## config.mk

```make
export PLATFORM = asap7
export DESIGN_NAME = resp_fifo_writer
export DESIGN_NICKNAME = d
export VERILOG_FILES = /design/src/rtl/resp_fifo_writer_pkg.sv /design/src/rtl/resp_fifo_writer_hold_slot.sv /design/src/rtl/resp_fifo_writer.sv
export SDC_FILE = /design/constraint.sdc
export NUM_CORES = 1
export LEC_CHECK = 0
export BUFFER_PORTS_ARGS = -buffer_cell BUFx2_ASAP7_75t_R
export CORE_ASPECT_RATIO = 0.6
export CORE_MARGIN = 1.5
export CORE_UTILIZATION = 40
export CORNER = TC
export DETAILED_ROUTE_END_ITERATION = 12
export PLACE_DENSITY = 0.65
export SYNTH_ARGS = -nofsm -noshare
export SYNTH_HDL_FRONTEND = slang
export SYNTH_SLANG_ARGS = --single-unit
```

## constraint.sdc

```tcl
# times in ps, capacitances in fF
create_clock -name CLK -period 237 [get_ports CLK]
set_input_delay 11.85 -clock CLK [delete_from_list [all_inputs] [get_ports CLK]]
set_output_delay 11.85 -clock CLK [all_outputs]
set_load 3 [all_outputs]
```

## src/rtl/resp_fifo_writer_pkg.sv

```systemverilog
// Shared encodings and default widths for the response FIFO writer.
package resp_fifo_writer_pkg;

    localparam int RESP_DATA_WIDTH = 8;
    localparam int RESP_ALU_WIDTH  = 2 * RESP_DATA_WIDTH;

    typedef enum logic [1:0] {
        ST_IDLE    = 2'd0,
        ST_RF_BYTE = 2'd1,
        ST_ALU_LO  = 2'd2,
        ST_ALU_HI  = 2'd3
    } resp_state_e;

    typedef enum logic {
        GNT_RF  = 1'b0,
        GNT_ALU = 1'b1
    } resp_grant_e;

endpackage

```

## src/rtl/resp_fifo_writer_hold_slot.sv

```systemverilog
// Single-entry holding register for one response source with drop detection.
module resp_hold_slot
    import resp_fifo_writer_pkg::*;
#(
    parameter int WIDTH = RESP_DATA_WIDTH
) (
    input  logic             CLK,
    input  logic             RST,
    input  logic [WIDTH-1:0] data,
    input  logic             valid,
    input  logic             free,
    output logic [WIDTH-1:0] held,
    output logic             full,
    output logic             ovf
);

    logic full_q;
    logic accept;

    // A slot being drained by its last byte this cycle can take a new value.
    assign accept = valid && (!full_q || free);
    assign ovf    = valid && full_q && !free;
    assign full   = full_q;

    always_ff @(posedge CLK or negedge RST) begin
        if (!RST) begin
            full_q <= 1'b0;
            held   <= '0;
        end else if (accept) begin
            full_q <= 1'b1;
            held   <= data;
        end else if (free) begin
            full_q <= 1'b0;
        end
    end

endmodule

```

## src/rtl/resp_fifo_writer.sv

```systemverilog
// Round-robin response scheduler feeding RF bytes and split ALU words into the TX FIFO.
// state     | meaning
// IDLE      | no write in progress, arbitrating between slots
// RF_BYTE   | writing the held register-file byte
// ALU_LO    | writing the ALU result low byte
// ALU_HI    | writing the ALU result high byte, then freeing the ALU slot
module resp_fifo_writer
    import resp_fifo_writer_pkg::*;
#(
    parameter int DATA_WIDTH = RESP_DATA_WIDTH,
    parameter int ALU_WIDTH  = 2 * DATA_WIDTH
) (
    input  logic                  CLK,
    input  logic                  RST,
    input  logic [DATA_WIDTH-1:0] RdData,
    input  logic                  RdData_valid,
    input  logic [ALU_WIDTH-1:0]  ALU_OUT,
    input  logic                  OUT_valid,
    input  logic                  FIFO_FULL,
    input  logic                  ERR_CLR,
    output logic [DATA_WIDTH-1:0] WR_DATA_FIFO,
    output logic                  WR_INC,
    output logic                  RF_HOLD_FULL,
    output logic                  ALU_HOLD_FULL,
    output logic                  RESP_IDLE,
    output logic                  OVF_ERR
);

    resp_state_e           state;
    resp_grant_e           last_grant;
    logic [DATA_WIDTH-1:0] rf_held;
    logic [ALU_WIDTH-1:0]  alu_held;
    logic                  rf_full, alu_full;
    logic                  rf_ovf, alu_ovf;
    logic                  rf_free, alu_free;

    assign rf_free  = (state == ST_RF_BYTE) && !FIFO_FULL;
    assign alu_free = (state == ST_ALU_HI) && !FIFO_FULL;

    resp_hold_slot #(.WIDTH(DATA_WIDTH)) u_rf_slot (
        .CLK   (CLK),
        .RST   (RST),
        .data  (RdData),
        .valid (RdData_valid),
        .free  (rf_free),
        .held  (rf_held),
        .full  (rf_full),
        .ovf   (rf_ovf)
    );

    resp_hold_slot #(.WIDTH(ALU_WIDTH)) u_alu_slot (
        .CLK   (CLK),
        .RST   (RST),
        .data  (ALU_OUT),
        .valid (OUT_valid),
        .free  (alu_free),
        .held  (alu_held),
        .full  (alu_full),
        .ovf   (alu_ovf)
    );

    // last_grant only moves on a contested grant, so uncontested traffic
    // does not disturb the alternation between simultaneous requests.
    always_ff @(posedge CLK or negedge RST) begin
        if (!RST) begin
            state      <= ST_IDLE;
            last_grant <= GNT_ALU;
        end else begin
            case (state)
                ST_IDLE: begin
                    if (rf_full && alu_full) begin
                        if (last_grant == GNT_ALU) begin
                            state      <= ST_RF_BYTE;
                            last_grant <= GNT_RF;
                        end else begin
                            state      <= ST_ALU_LO;
                            last_grant <= GNT_ALU;
                        end
                    end else if (rf_full) begin
                        state <= ST_RF_BYTE;
                    end else if (alu_full) begin
                        state <= ST_ALU_LO;
                    end
                end
                ST_RF_BYTE: if (!FIFO_FULL) state <= ST_IDLE;
                ST_ALU_LO:  if (!FIFO_FULL) state <= ST_ALU_HI;
                ST_ALU_HI:  if (!FIFO_FULL) state <= ST_IDLE;
                default:    state <= ST_IDLE;
            endcase
        end
    end

    always_ff @(posedge CLK or negedge RST) begin
        if (!RST) begin
            OVF_ERR <= 1'b0;
        end else if (rf_ovf || alu_ovf) begin
            OVF_ERR <= 1'b1;
        end else if (ERR_CLR) begin
            OVF_ERR <= 1'b0;
        end
    end

    always_comb begin
        WR_DATA_FIFO = '0;
        case (state)
            ST_RF_BYTE: WR_DATA_FIFO = rf_held;
            ST_ALU_LO:  WR_DATA_FIFO = alu_held[DATA_WIDTH-1:0];
            ST_ALU_HI:  WR_DATA_FIFO = alu_held[ALU_WIDTH-1:DATA_WIDTH];
            default:    WR_DATA_FIFO = '0;
        endcase
    end

    assign WR_INC        = (state != ST_IDLE) && !FIFO_FULL;
    assign RF_HOLD_FULL  = rf_full;
    assign ALU_HOLD_FULL = alu_full;
    assign RESP_IDLE     = (state == ST_IDLE) && !rf_full && !alu_full;

endmodule

```

# After elaboration in Yosys (flattened, before gate mapping)
# Cells that the tools add are included.
totals:
  register_bits: 30
  out_inout_bits: 13
  wordCells: 56
op_classes:
  n_eq_ne: 6
  muxes: 15
  n_reduce_logical: 28
op_table:
  columns: ["operator", "n"]
  rows:
  - ["8-bit case mux with 3 select lines", 1]
  - ["1-bit logical AND", 12]
  - ["2-bit 2-to-1 mux", 6]
  - ["2-bit nonzero test", 4]
  - ["1-bit 2-to-1 mux", 7]
  - ["2-bit case mux with 3 select lines", 1]
  - ["1-bit logical NOT", 5]
  - ["2-bit == test, second input constant", 2]
  - ["2-bit inequality test, second input constant", 2]
  - ["4-bit by 2-bit inequality test with 1-bit output, second input constant", 1]
  - ["1-bit logical OR", 3]
  - ["3-bit AND reduction", 1]
  - ["2-bit by 1-bit == test with 1-bit output, second input constant", 1]
  - ["2-bit logical NOT", 1]
  - ["2-bit AND reduction", 1]
  - ["2-bit OR reduction", 1]

# Depth between registers and ports, before layout
# Gate-level depths: netlist of run 1.
logic_depth:
  ltp_word: 6
  depth_mapped: 6

# Modules after synthesis
# A second synthesis of run 1 with hierarchy kept.
unflattened:
  cells_unflattened: 172
  area_unflattened_um2: 24.655
modules_own_cells:
  columns: ["module", "n_inst", "cells_each", "area_per_inst_um2"]
  rows:
  - ["resp_hold_slot (u_alu_slot)", 1, 78, 12.043]
  - ["resp_hold_slot (u_rf_slot)", 1, 42, 6.444]
  - ["resp_fifo_writer", 1, 52, 6.167]

# Worst setup path before layout of run 1
# No wires, ideal clock.
synth_timing:
  path_type: "reg-to-reg"
  from: "register state[1]"
  to: "register u_alu_slot.held[10]"
  arrival_ps: 206.9
  t_required_ps: 218.2
  slack_ps: 11.3
  stages_incl_launch_ff: 7
  path_buffers: 2
  period_less_slack_ps: 225.7
  path_cell_list: "DFFASRHQNx1 -> BUFx6f -> OR3x1 -> AO21x2 -> BUFx6f -> NAND2x1 -> OA21x2"
synth_via:
  elab_chain_len: 4
synth_rtl:
  columns: ["item", "line_no", "rtl"]
  rows:
  - ["start, declared", "resp_fifo_writer.sv:29", "resp_state_e state;"]
  - ["start signal, assigned", "resp_fifo_writer.sv:66", "state <= ST_IDLE;"]
  - ["start signal, assigned", "resp_fifo_writer.sv:73", "state <= ST_RF_BYTE;"]
  - ["start signal, assigned", "resp_fifo_writer.sv:76", "state <= ST_ALU_LO;"]
  - ["2-bit == test", "resp_fifo_writer.sv:38", "assign alu_free = (state == ST_ALU_HI) && !FIFO_FULL;"]
  - ["1-bit logical AND", "resp_fifo_writer.sv:38", null]
  - ["1-bit logical OR", "resp_fifo_writer_hold_slot.sv:21", "assign accept = valid && (!full_q || free);"]
  - ["1-bit logical AND", "resp_fifo_writer_hold_slot.sv:21", null]
  - ["end signal, assigned", "resp_fifo_writer_hold_slot.sv:31", "held <= data;"]
  - ["end, declared", "resp_fifo_writer_hold_slot.sv:12", "output logic [WIDTH-1:0] held,"]
# Every way passes these cells.
# A chain may end at the register's enable or synchronous reset.

# Final worst setup path of run 1
layout_timing:
  from: "register state[0]"
  to: "output WR_DATA_FIFO[2]"
layout_via:
  elab_chain_len: 2
  word_cells_on_any_way: 4
layout_rtl:
  columns: ["item", "line_no", "rtl"]
  rows:
  - ["2-bit == test or 2-bit by 1-bit == test with 1-bit output (tied branches)", "resp_fifo_writer.sv:105", "case (state)"]
  - ["8-bit case mux with 3 select lines *", "resp_fifo_writer.sv:105", null]
  - ["end, declared", "resp_fifo_writer.sv:21", "output logic [DATA_WIDTH-1:0] WR_DATA_FIFO,"]
# Mark *: on every way between the ends. The rest lies on a longest branch, timed or not.

==> results of run 1 <==
[power groups by stage]
stage / logic [µW] / clock network, µW / registers (µW)
floorplan: 347 / 0 / 298
global placement: 436 / 0 / 304
detailed placement: 441 / 0 / 306
CTS: 477 / 109 / 302
global route: 544 / 115 / 307
finish: 521 / 108 / 303
[path summary, 6_finish.rpt]
path,endpoint,from,slack (ps)
max,WR_DATA_FIFO[2],state[0]$_DFFE_PN0P_,-21
min,u_rf_slot.held[7]$_DFFE_PN0P_,RdData[7],6
max reg2reg,u_alu_slot.held[0]$_DFFE_PN0P_,state[0]$_DFFE_PN0P_,4
min reg2reg,u_alu_slot.held[2]$_DFFE_PN0P_,u_alu_slot.held[2]$_DFFE_PN0P_,68
max in group asynchronous,u_rf_slot.held[7]$_DFFE_PN0P_,RST,161
min in group asynchronous,last_grant$_DFFE_PN1P_,RST,10
[kinds of logic (layout without fill, tap and decap cells)]
family	Yosys count	after routing	share of synthesized area (%)
AO/OA/AOI/OAI	51	51	24.62
flip-flops	30	30	51.08
buffers and inverters	25	137	7.138
XOR/XNOR	1	1	0.7204
AND/OR/NAND/NOR	41	41	16.24
other	1	30	0.1965
[metrics by stage]
step           util (%)  cell area [µm²]  TNS, ps  hold WS [ps]
2_1_floorplan         -            23.53        0        -14.82
3_3_place_gp      53.62            27.83        0         38.82
3_5_place_dp      53.62            27.83        0         39.39
4_1_cts           62.92            32.66   -158.4        0.6973
5_1_grt           65.39            33.94   -242.6         2.455
6_report          65.39            33.94   -149.3         6.179
[per-layer routing]
metal	vias up	part of all wire (%)
M3	122	49
M7	-	0
M4	27	8.8
M1	746	-
M5	0	3.9
M6	0	0
M2	1030	38
[flip-flops by register name (all words and copies together) (netlist names)]
| name | cells |
|---|---|
| OVF_ERR | 1 |
| last_grant | 1 |
| state | 2 |
| u_alu_slot.full | 1 |
| u_alu_slot.held | 16 |
| u_rf_slot.full | 1 |
| u_rf_slot.held | 8 |
[critical path, delay by kind of cell, from the launching register on]
family	cells	cell delay, ps
flops	1	77
buf+inv	2	56
compound gates	2	40
simple gates	1	22
[Yosys cell counts (all sizes together)]
master | number | share of area [%]
DFFASRHQN | 30 | 51
AO21 | 20 | 7.9
NAND2 | 20 | 7.9
OA21 | 20 | 9.2
INV | 16 | 3.1
AND3 | 9 | 3.5
BUF | 9 | 4.0
OAI22 | 9 | 5.9
AND2 | 8 | 3.1
AND4 | 2 | 0.92
AO22 | 1 | 0.59
AO31 | 1 | 1.0
OR2 | 1 | 0.39
OR3 | 1 | 0.39
TIEHI | 1 | 0.20
XNOR2 | 1 | 0.72
[layout make-up]
class | instances | area share [%]
clock buffer | 8 | 2.406
multi-input combinational | 93 | 27.62
timing repair buffer | 113 | 27.02
tie | 30 | 3.866
inverter | 16 | 2.148
sequential | 30 | 33.51
tap | 40 | 3.436
[repair_timing]
action	CTS	global route
setup buffers	1	8
pin swaps	5	2
hold buffers	51	2
endpoints found under the setup margin	9	23
endpoints found under the hold margin	58	2
resized for setup	11	9
==> flow_summary.yaml, run 1 <==
status:
  status: "complete, but fails checks"
  violations: "setup timing"
floorplan:
  die_h_um: 8.779
  core_um2: 51.90
  die_w_um: 12.63
  dieArea_um2: 110.9
  rows: 20
  io_pins: 43
  start_util_pct: 42.89
pwr:
  power_density_nw_per_um2: 27460
  swShare_pct: 36.08
  seq_power_share_pct: 32.5
  finalPower_uw: 932.0
  clockPowerShare_pct: 11.6
  intPower_uw: 595.7
  p_comb_share_pct: 55.9
  ir_drop_uv: 11620
  leakage_uw: 0.02527
  switchingPower_uw: 336.3
sta:
  setup_violations: 8
  fin_worst_skew_ps: 2.602
  worst_slack_ps: -21.17
  hold_violations: 0
  worstMarginPinSlew_ps: 131.9
  slew_viol_final: 0
  post-route-period-util_pct: 108.9
  fin_crit_ps: 258.2
  maxSlewHeadroom_pct: 58.78
  fmax_mhz: 3873
  rsz0062_at_grt: "true"
synthesis:
  netlist-cell-type-count: 19
  syn_area_per_cell_um2: 0.1494
  synth_area_um2: 22.26
  yosysSeqAreaShare_pct: 51.08
  yosys_warnings: 1
  syn_inst: 149
  ys_ff_latch: 30
global_route:
  m3_usage_pct: 11.41
  grt_use_m2_pct: 13.48
  grt_max_degree: 30
  first_global_vias: 1813
  grt-ovfl-total: 0
  grt.busiest_layer: "M2"
  grt_pass1_wl_um: 868
  track_usage_pct: 6.007
  use_m4_pct: 2.509
worst_setup_path:
  crit_path_max_fanout: 6
  cp-end-kind: "primary output"
  worstPathRequired_ps: 225
  cpPeakStageDelay_ps: 77
  cpMaxStageDelayCell: "DFFASRHQNx1"
  worstSetupStartpointType: "flop"
  cpMostUsedCell: "BUFx3"
  rr_worst_depth: 5
  critPathArrivalTime_ps: 246
  crit_chain: "BUFx3 > AND2x2 > AO21x1 > OAI22x1 > BUFx3"
  crit_type: "reg -> out"
clocking:
  cts_sinks: 30
  path_clk_slew_ps: 29
  cts_buffer_depth: 2
  numCtsBuffers: 5
  cts_htree_levels: 2
  cts_root_buffer: "BUFx2"
  insertion_delay_ps: 49
  cts_tree: "built"
flow_run:
  drv_cap: 0
final_layout:
  antennaDiodeCount: 0
  instances_no_fill: 330
  nets: 319
  fillers: 274
  final_common_cell: "BUFx2"
  drive_gt1_share_pct: 54.14
  multiInputGateArea_um2: 9.375
  area_growth_pct: 52.45
  layout_common_cells: "91 x BUFx2, 30 x DFFASRHQNx1, 30 x TIEHIx1"
  seqCellArea_um2: 11.37
detailed_routing:
  wl_um: 532
  drc: 0
  drt_iter0_markers: 43
  via_per_inst: 5.833
  num_vias: 1925
  ant_nets: 0
  firstDrtPassIters: 3
  m3WireLength_um: 261
  m4_length_um: 47
  wire_per_inst_um: 1.612
  wl_m2_um: 201
hold_path:
  whs_path_depth: 4
  hp-class: "in -> reg"
placed_design:
  pre_cts_slack_ps: 9.793
  placed_cells: 260
  port_buffers: 42
  globalplace.congestion: 0.4972
  post-dp-hpwl_um: 378.2
No activity file was read; power rests on OpenSTA's default activity.
==> run 2: changes to the inputs <==
--- a/config.mk
+++ b/config.mk
@@ -7,3 +7,2 @@
 export LEC_CHECK = 0
-export BUFFER_PORTS_ARGS = -buffer_cell BUFx2_ASAP7_75t_R
 export CORE_ASPECT_RATIO = 0.6
@@ -13,3 +12,4 @@
 export DETAILED_ROUTE_END_ITERATION = 12
-export PLACE_DENSITY = 0.65
+export DONT_BUFFER_PORTS = 1
+export PLACE_DENSITY = 0.58
 export SYNTH_ARGS = -nofsm -noshare
==> constraint.sdc (replaced) <==
# times in ps, capacitances in fF
create_clock -name CLK -period 237 [get_ports CLK]
set_input_delay 23.7 -clock CLK [delete_from_list [all_inputs] [get_ports CLK]]
set_output_delay 23.7 -clock CLK [all_outputs]
set_load 3 [all_outputs]
==> flow_summary.yaml, run 2 (same netlist as run 1, synthesis figures left out) <==
status:
  status: "complete, but fails checks"
  violations: "setup timing"
sta:
  maxSlewHeadroom_pct: 57.33
  setup_violations: 9
  fin_crit_ps: 254.5
  rsz0062_at_grt: "true"
  hold_violations: 0
  worstMarginPinSlew_ps: 136.5
  fmax_mhz: 3930
  hold_slack_ps: 4.741
  fin_worst_skew_ps: 3.393
  worst_slack_ps: -17.48
  post-route-period-util_pct: 107.4
  tns_ps: -130.1
  slew_viol_final: 0
final_layout:
  final_util_pct: 57.47
  instances_no_fill: 283
  area_growth_pct: 33.99
  nets: 273
  drive_gt1_share_pct: 45.27
  layout_common_cells: "61 x BUFx2, 30 x DFFASRHQNx1, 30 x TIEHIx1"
  final_common_cell: "BUFx2"
  antennaDiodeCount: 0
  largest_register_ffs: 16
  regMostFlops: "u_alu_slot.held"
  largest_registers: "u_alu_slot.held (16), u_rf_slot.held (8), state (2)"
global_route:
  track_usage_pct: 5.686
  grt_max_degree: 31
  first_global_vias: 1623
  grt_pass1_wl_um: 798
  grt-ovfl-total: 0
floorplan:
  start_util_pct: 42.89
  io_pins: 43
  die_w_um: 12.63
  die_h_um: 8.779
  core_um2: 51.90
  rows: 20
  dieArea_um2: 110.9
pwr:
  ir_drop_uv: 8295
  leakage_uw: 0.02052
  power_density_nw_per_um2: 27180
clocking:
  cts_tree: "built"
  cts_root_buffer: "BUFx2"
  insertion_delay_ps: 49
  cts_sinks: 30
  path_clk_slew_ps: 26
  cts_htree_levels: 2
  cts_buffer_depth: 2
  numCtsBuffers: 5
placed_design:
  globalplace.congestion: 0.5320
  post-dp-hpwl_um: 361.3
  port_buffers: 0
  placed_cells: 217
  pre_cts_slack_ps: 13.80
detailed_routing:
  num_vias: 1730
  via_per_inst: 6.113
  ant_nets: 0
  wire_per_inst_um: 1.809
  firstDrtPassIters: 4
  drt_iter0_markers: 73
  wl_um: 512
  drc: 0
worst_setup_path:
  crit_chain: "BUFx3 > AND2x2 > AO21x1 > OAI22x1"
  worstSetupStartpointType: "flop"
  cpMaxStageDelayCell: "DFFASRHQNx1"
  cpPeakStageDelay_ps: 77
  critPathArrivalTime_ps: 231
  crit_type: "reg -> out"
  crit_path_max_fanout: 6
  worstPathRequired_ps: 213
  cp-end-kind: "primary output"
hold_path:
  hp-class: "in -> reg"
flow_run:
  drv_cap: 0
run 2: cell types whose count changed in the layout (fill, tap and decap cells not counted), sizes merged:
cell | previous run | this run
BUF | 121 | 74
run 2: through the flow:
step           total power, µW  area [µm²]
2_1_floorplan            645.0       23.53
3_3_place_gp             685.9       24.68
3_5_place_dp             690.9       24.68
4_1_cts                  802.4       29.16
5_1_grt                  841.3       29.83
6_report                 810.8       29.83
run 2: worst paths after layout:
kind,startpoint,end,slack (ps),cells past startpoint
min reg2reg,u_alu_slot.held[0]$_DFFE_PN0P_,u_alu_slot.held[0]$_DFFE_PN0P_,68,2
min in group asynchronous,RST,u_rf_slot.held[0]$_DFFE_PN0P_,9,2
max in group asynchronous,RST,last_grant$_DFFE_PN1P_,160,2
min,RdData[1],u_rf_slot.held[1]$_DFFE_PN0P_,5,3
max,state[0]$_DFFE_PN0P_,WR_DATA_FIFO[5],-17,4
max reg2reg,state[0]$_DFFE_PN0P_,u_alu_slot.held[6]$_DFFE_PN0P_,3,5
run 2: power breakdown:
| part | internal, µW | total [µW] | switching (µW) |
|---|---|---|---|
| registers | 249 | 302 | 53.3 |
| clock network | 29.7 | 76.7 | 47.0 |
| logic | 219 | 432 | 213 |
| total | 498 | 811 | 313 |
run 2: what timing repair did:
action                                 4_1_cts  5_1_grt
setup buffers                                2        3
pin swaps                                    1        1
hold buffers                                50        3
setup endpoints to repair                    8       17
cloned                                       0        1
endpoints found under the hold margin       59        3
resized for setup                            4        2
run 2: final cells by class:
class | count | area, µm²
tie cells | 30 | 1.312
clock buffers | 7 | 0.5103
fillers | 283 | 22.07
multi-input cells | 93 | 9.506
inverters | 16 | 0.7144
flip-flops and latches | 30 | 11.37
repair buffers | 67 | 5.249
well taps | 40 | 1.166
run 2: critical path, delay by kind of cell, from the launching register on:
family | cells | cell delay (ps)
DFF | 1 | 77
and+or+nand+nor | 1 | 22
AOI/OAI and AO/OA | 2 | 49
buffers and inverters | 1 | 32
run 2: layer usage:
metal / routed length [µm] / GRT usage (%)
M3: 232 / 9.986
M5: 34 / 2.942
M6: 0 / 0
M2: 203 / 12.68
M7: 0 / 0
M4: 43 / 2.544
==> run 3: changes to the inputs <==
Settings changed: CTS_CLUSTER_DIAMETER from default to 40, PLACE_DENSITY 0.58 to 0.62.
==> flow_summary.yaml, run 3 (same netlist as run 1, synthesis figures left out) <==
floorplan:
  io_pins: 43
  start_util_pct: 42.89
  dieArea_um2: 110.9
  rows: 20
  core_um2: 51.90
  die_w_um: 12.63
  die_h_um: 8.779
detailed_routing:
  wire_per_inst_um: 1.845
  firstDrtPassIters: 2
  num_vias: 1757
  ant_nets: 0
  drt_iter0_markers: 15
  drc: 0
  wl_um: 522
  via_per_inst: 6.208
hold_path:
  min-delay-start: "RdData[6]"
  whs_path_depth: 3
  hp-class: "in -> reg"
worst_setup_path:
  worstSetupStartpointType: "flop"
  rr_worst_depth: 5
  crit_path_max_fanout: 11
  critPathArrivalTime_ps: 241
  cp-end-kind: "primary output"
  worstPathRequired_ps: 213
  crit_path_start: "state[0]$_DFFE_PN0P_"
  crit_type: "reg -> out"
  r2r-start: "state[0]$_DFFE_PN0P_"
final_layout:
  largest_registers: "u_alu_slot.held (16), u_rf_slot.held (8), state (2)"
  antennaDiodeCount: 0
  area_growth_pct: 33.66
  final_common_cell: "BUFx2"
  instances_no_fill: 283
  layout_common_cells: "64 x BUFx2, 30 x DFFASRHQNx1, 30 x TIEHIx1"
  largest_register_ffs: 16
  regMostFlops: "u_alu_slot.held"
  drive_gt1_share_pct: 44.03
  nets: 272
  fillers: 267
placed_design:
  post-dp-hpwl_um: 361
  globalplace.congestion: 0.5066
  port_buffers: 0
  placed_cells: 217
  pre_cts_slack_ps: 12.44
global_route:
  grt_max_degree: 31
  first_global_vias: 1638
  grt_pass1_wl_um: 808
  track_usage_pct: 5.767
  grt-ovfl-total: 0
sta:
  post-route-period-util_pct: 111.7
  fin_worst_skew_ps: 5.523
  slew_viol_final: 0
  worst_slack_ps: -27.78
  hold_violations: 0
  fin_crit_ps: 264.8
  fmax_mhz: 3777
  worstMarginPinSlew_ps: 136.0
  maxSlewHeadroom_pct: 57.51
  setup_violations: 8
  rsz0062_at_grt: "true"
pwr:
  clockPowerShare_pct: 10.3
  ir_drop_uv: 8741
  seq_power_share_pct: 36.6
  leakage_uw: 0.02067
  power_density_nw_per_um2: 27680
  p_comb_share_pct: 53.1
  intPower_uw: 504.5
  switchingPower_uw: 319.1
  swShare_pct: 38.74
clocking:
  numCtsBuffers: 5
  cts_tree: "built"
  insertion_delay_ps: 52
  cts_sinks: 30
  cts_buffer_depth: 2
  cts_htree_levels: 2
  path_clk_slew_ps: 31
  cts_root_buffer: "BUFx2"
status:
  status: "complete, but fails checks"
  violations: "setup timing"
flow_run:
  drv_cap: 0
run 3: changes by cell type in the layout (fill, tap and decap cells not counted):
cell / delta
NAND2x1: +2
INVx2: -1
NAND2x2: -2
BUFx2: +3
BUFx6f: +3
BUFx3: -7
AND2x2: +1
INVx3: +1
INVx1: +1
AND2x4: -1
run 3: timing repair:
action | in CTS | in global routing
setup endpoints to repair | 8 | 13
gates resized for setup | 5 | 3
hold endpoints to repair | 59 | 1
pin swaps | 8 | 2
hold buffers | 56 | 1
setup buffers | 1 | 0
run 3: worst paths after layout:
path	end	slack, ps
worst max-delay path	WR_DATA_FIFO[6]	-28
worst min-delay path	u_rf_slot.held[6]$_DFFE_PN0P_	4
worst max register to register	u_alu_slot.held[13]$_DFFE_PN0P_	6
worst min register to register	u_alu_slot.held[5]$_DFFE_PN0P_	68
max in group asynchronous	last_grant$_DFFE_PN1P_	165
min in group asynchronous	u_alu_slot.held[3]$_DFFE_PN0P_	5
run 3: final cells by class:
class	instances	area [µm²]	area share [%]
clock buffer	7	0.5103	1.715
inverter	16	0.6998	2.352
tie	30	1.312	4.410
clock inverter	1	0.07290	0.2450
sequential	30	11.37	38.22
tap	40	1.166	3.920
multi-input combinational	93	9.331	31.36
timing repair buffer	66	5.293	17.79
run 3: power by group through the flow:
stage	clock [µW]	sequential [µW]	combinational, µW
floorplan	0	298	347
global placement	0	305	381
detailed placement	0	306	386
CTS	85.0	301	436
global route	89.5	305	456
finish	84.7	301	438
run 3: metal layers:
metal	vias up	wire length [µm]	track usage [%]
M2	966	194	12.58
M3	111	243	10.35
M7	-	0	0
M4	28	51	2.827
M5	0	33	2.754
M1	652	-	-
M6	0	0	0
run 3: per-stage QoR:
step                      cell area (µm²)  total power, µW  hold slack [ps]  TNS [ps]  util [%]
final                               29.76            823.6            4.028    -211.9     57.33
after global placement              24.68            685.6            1.300         0     47.56
after detailed placement            24.68            691.6            2.747         0     47.56
after global routing                29.76            850.2           0.1836    -292.3     57.33
after CTS                           29.61            822.2           0.6887    -203.9     57.05
after floorplan                     23.53            645.0           -2.968         0         -
run 3: worst max-delay path: stages, from the launching register on:
cell         delay, ps
DFFASRHQNx1         70
INVx1               24
BUFx6f              26
NAND2x1             10
BUFx3               29
OAI22x1             28
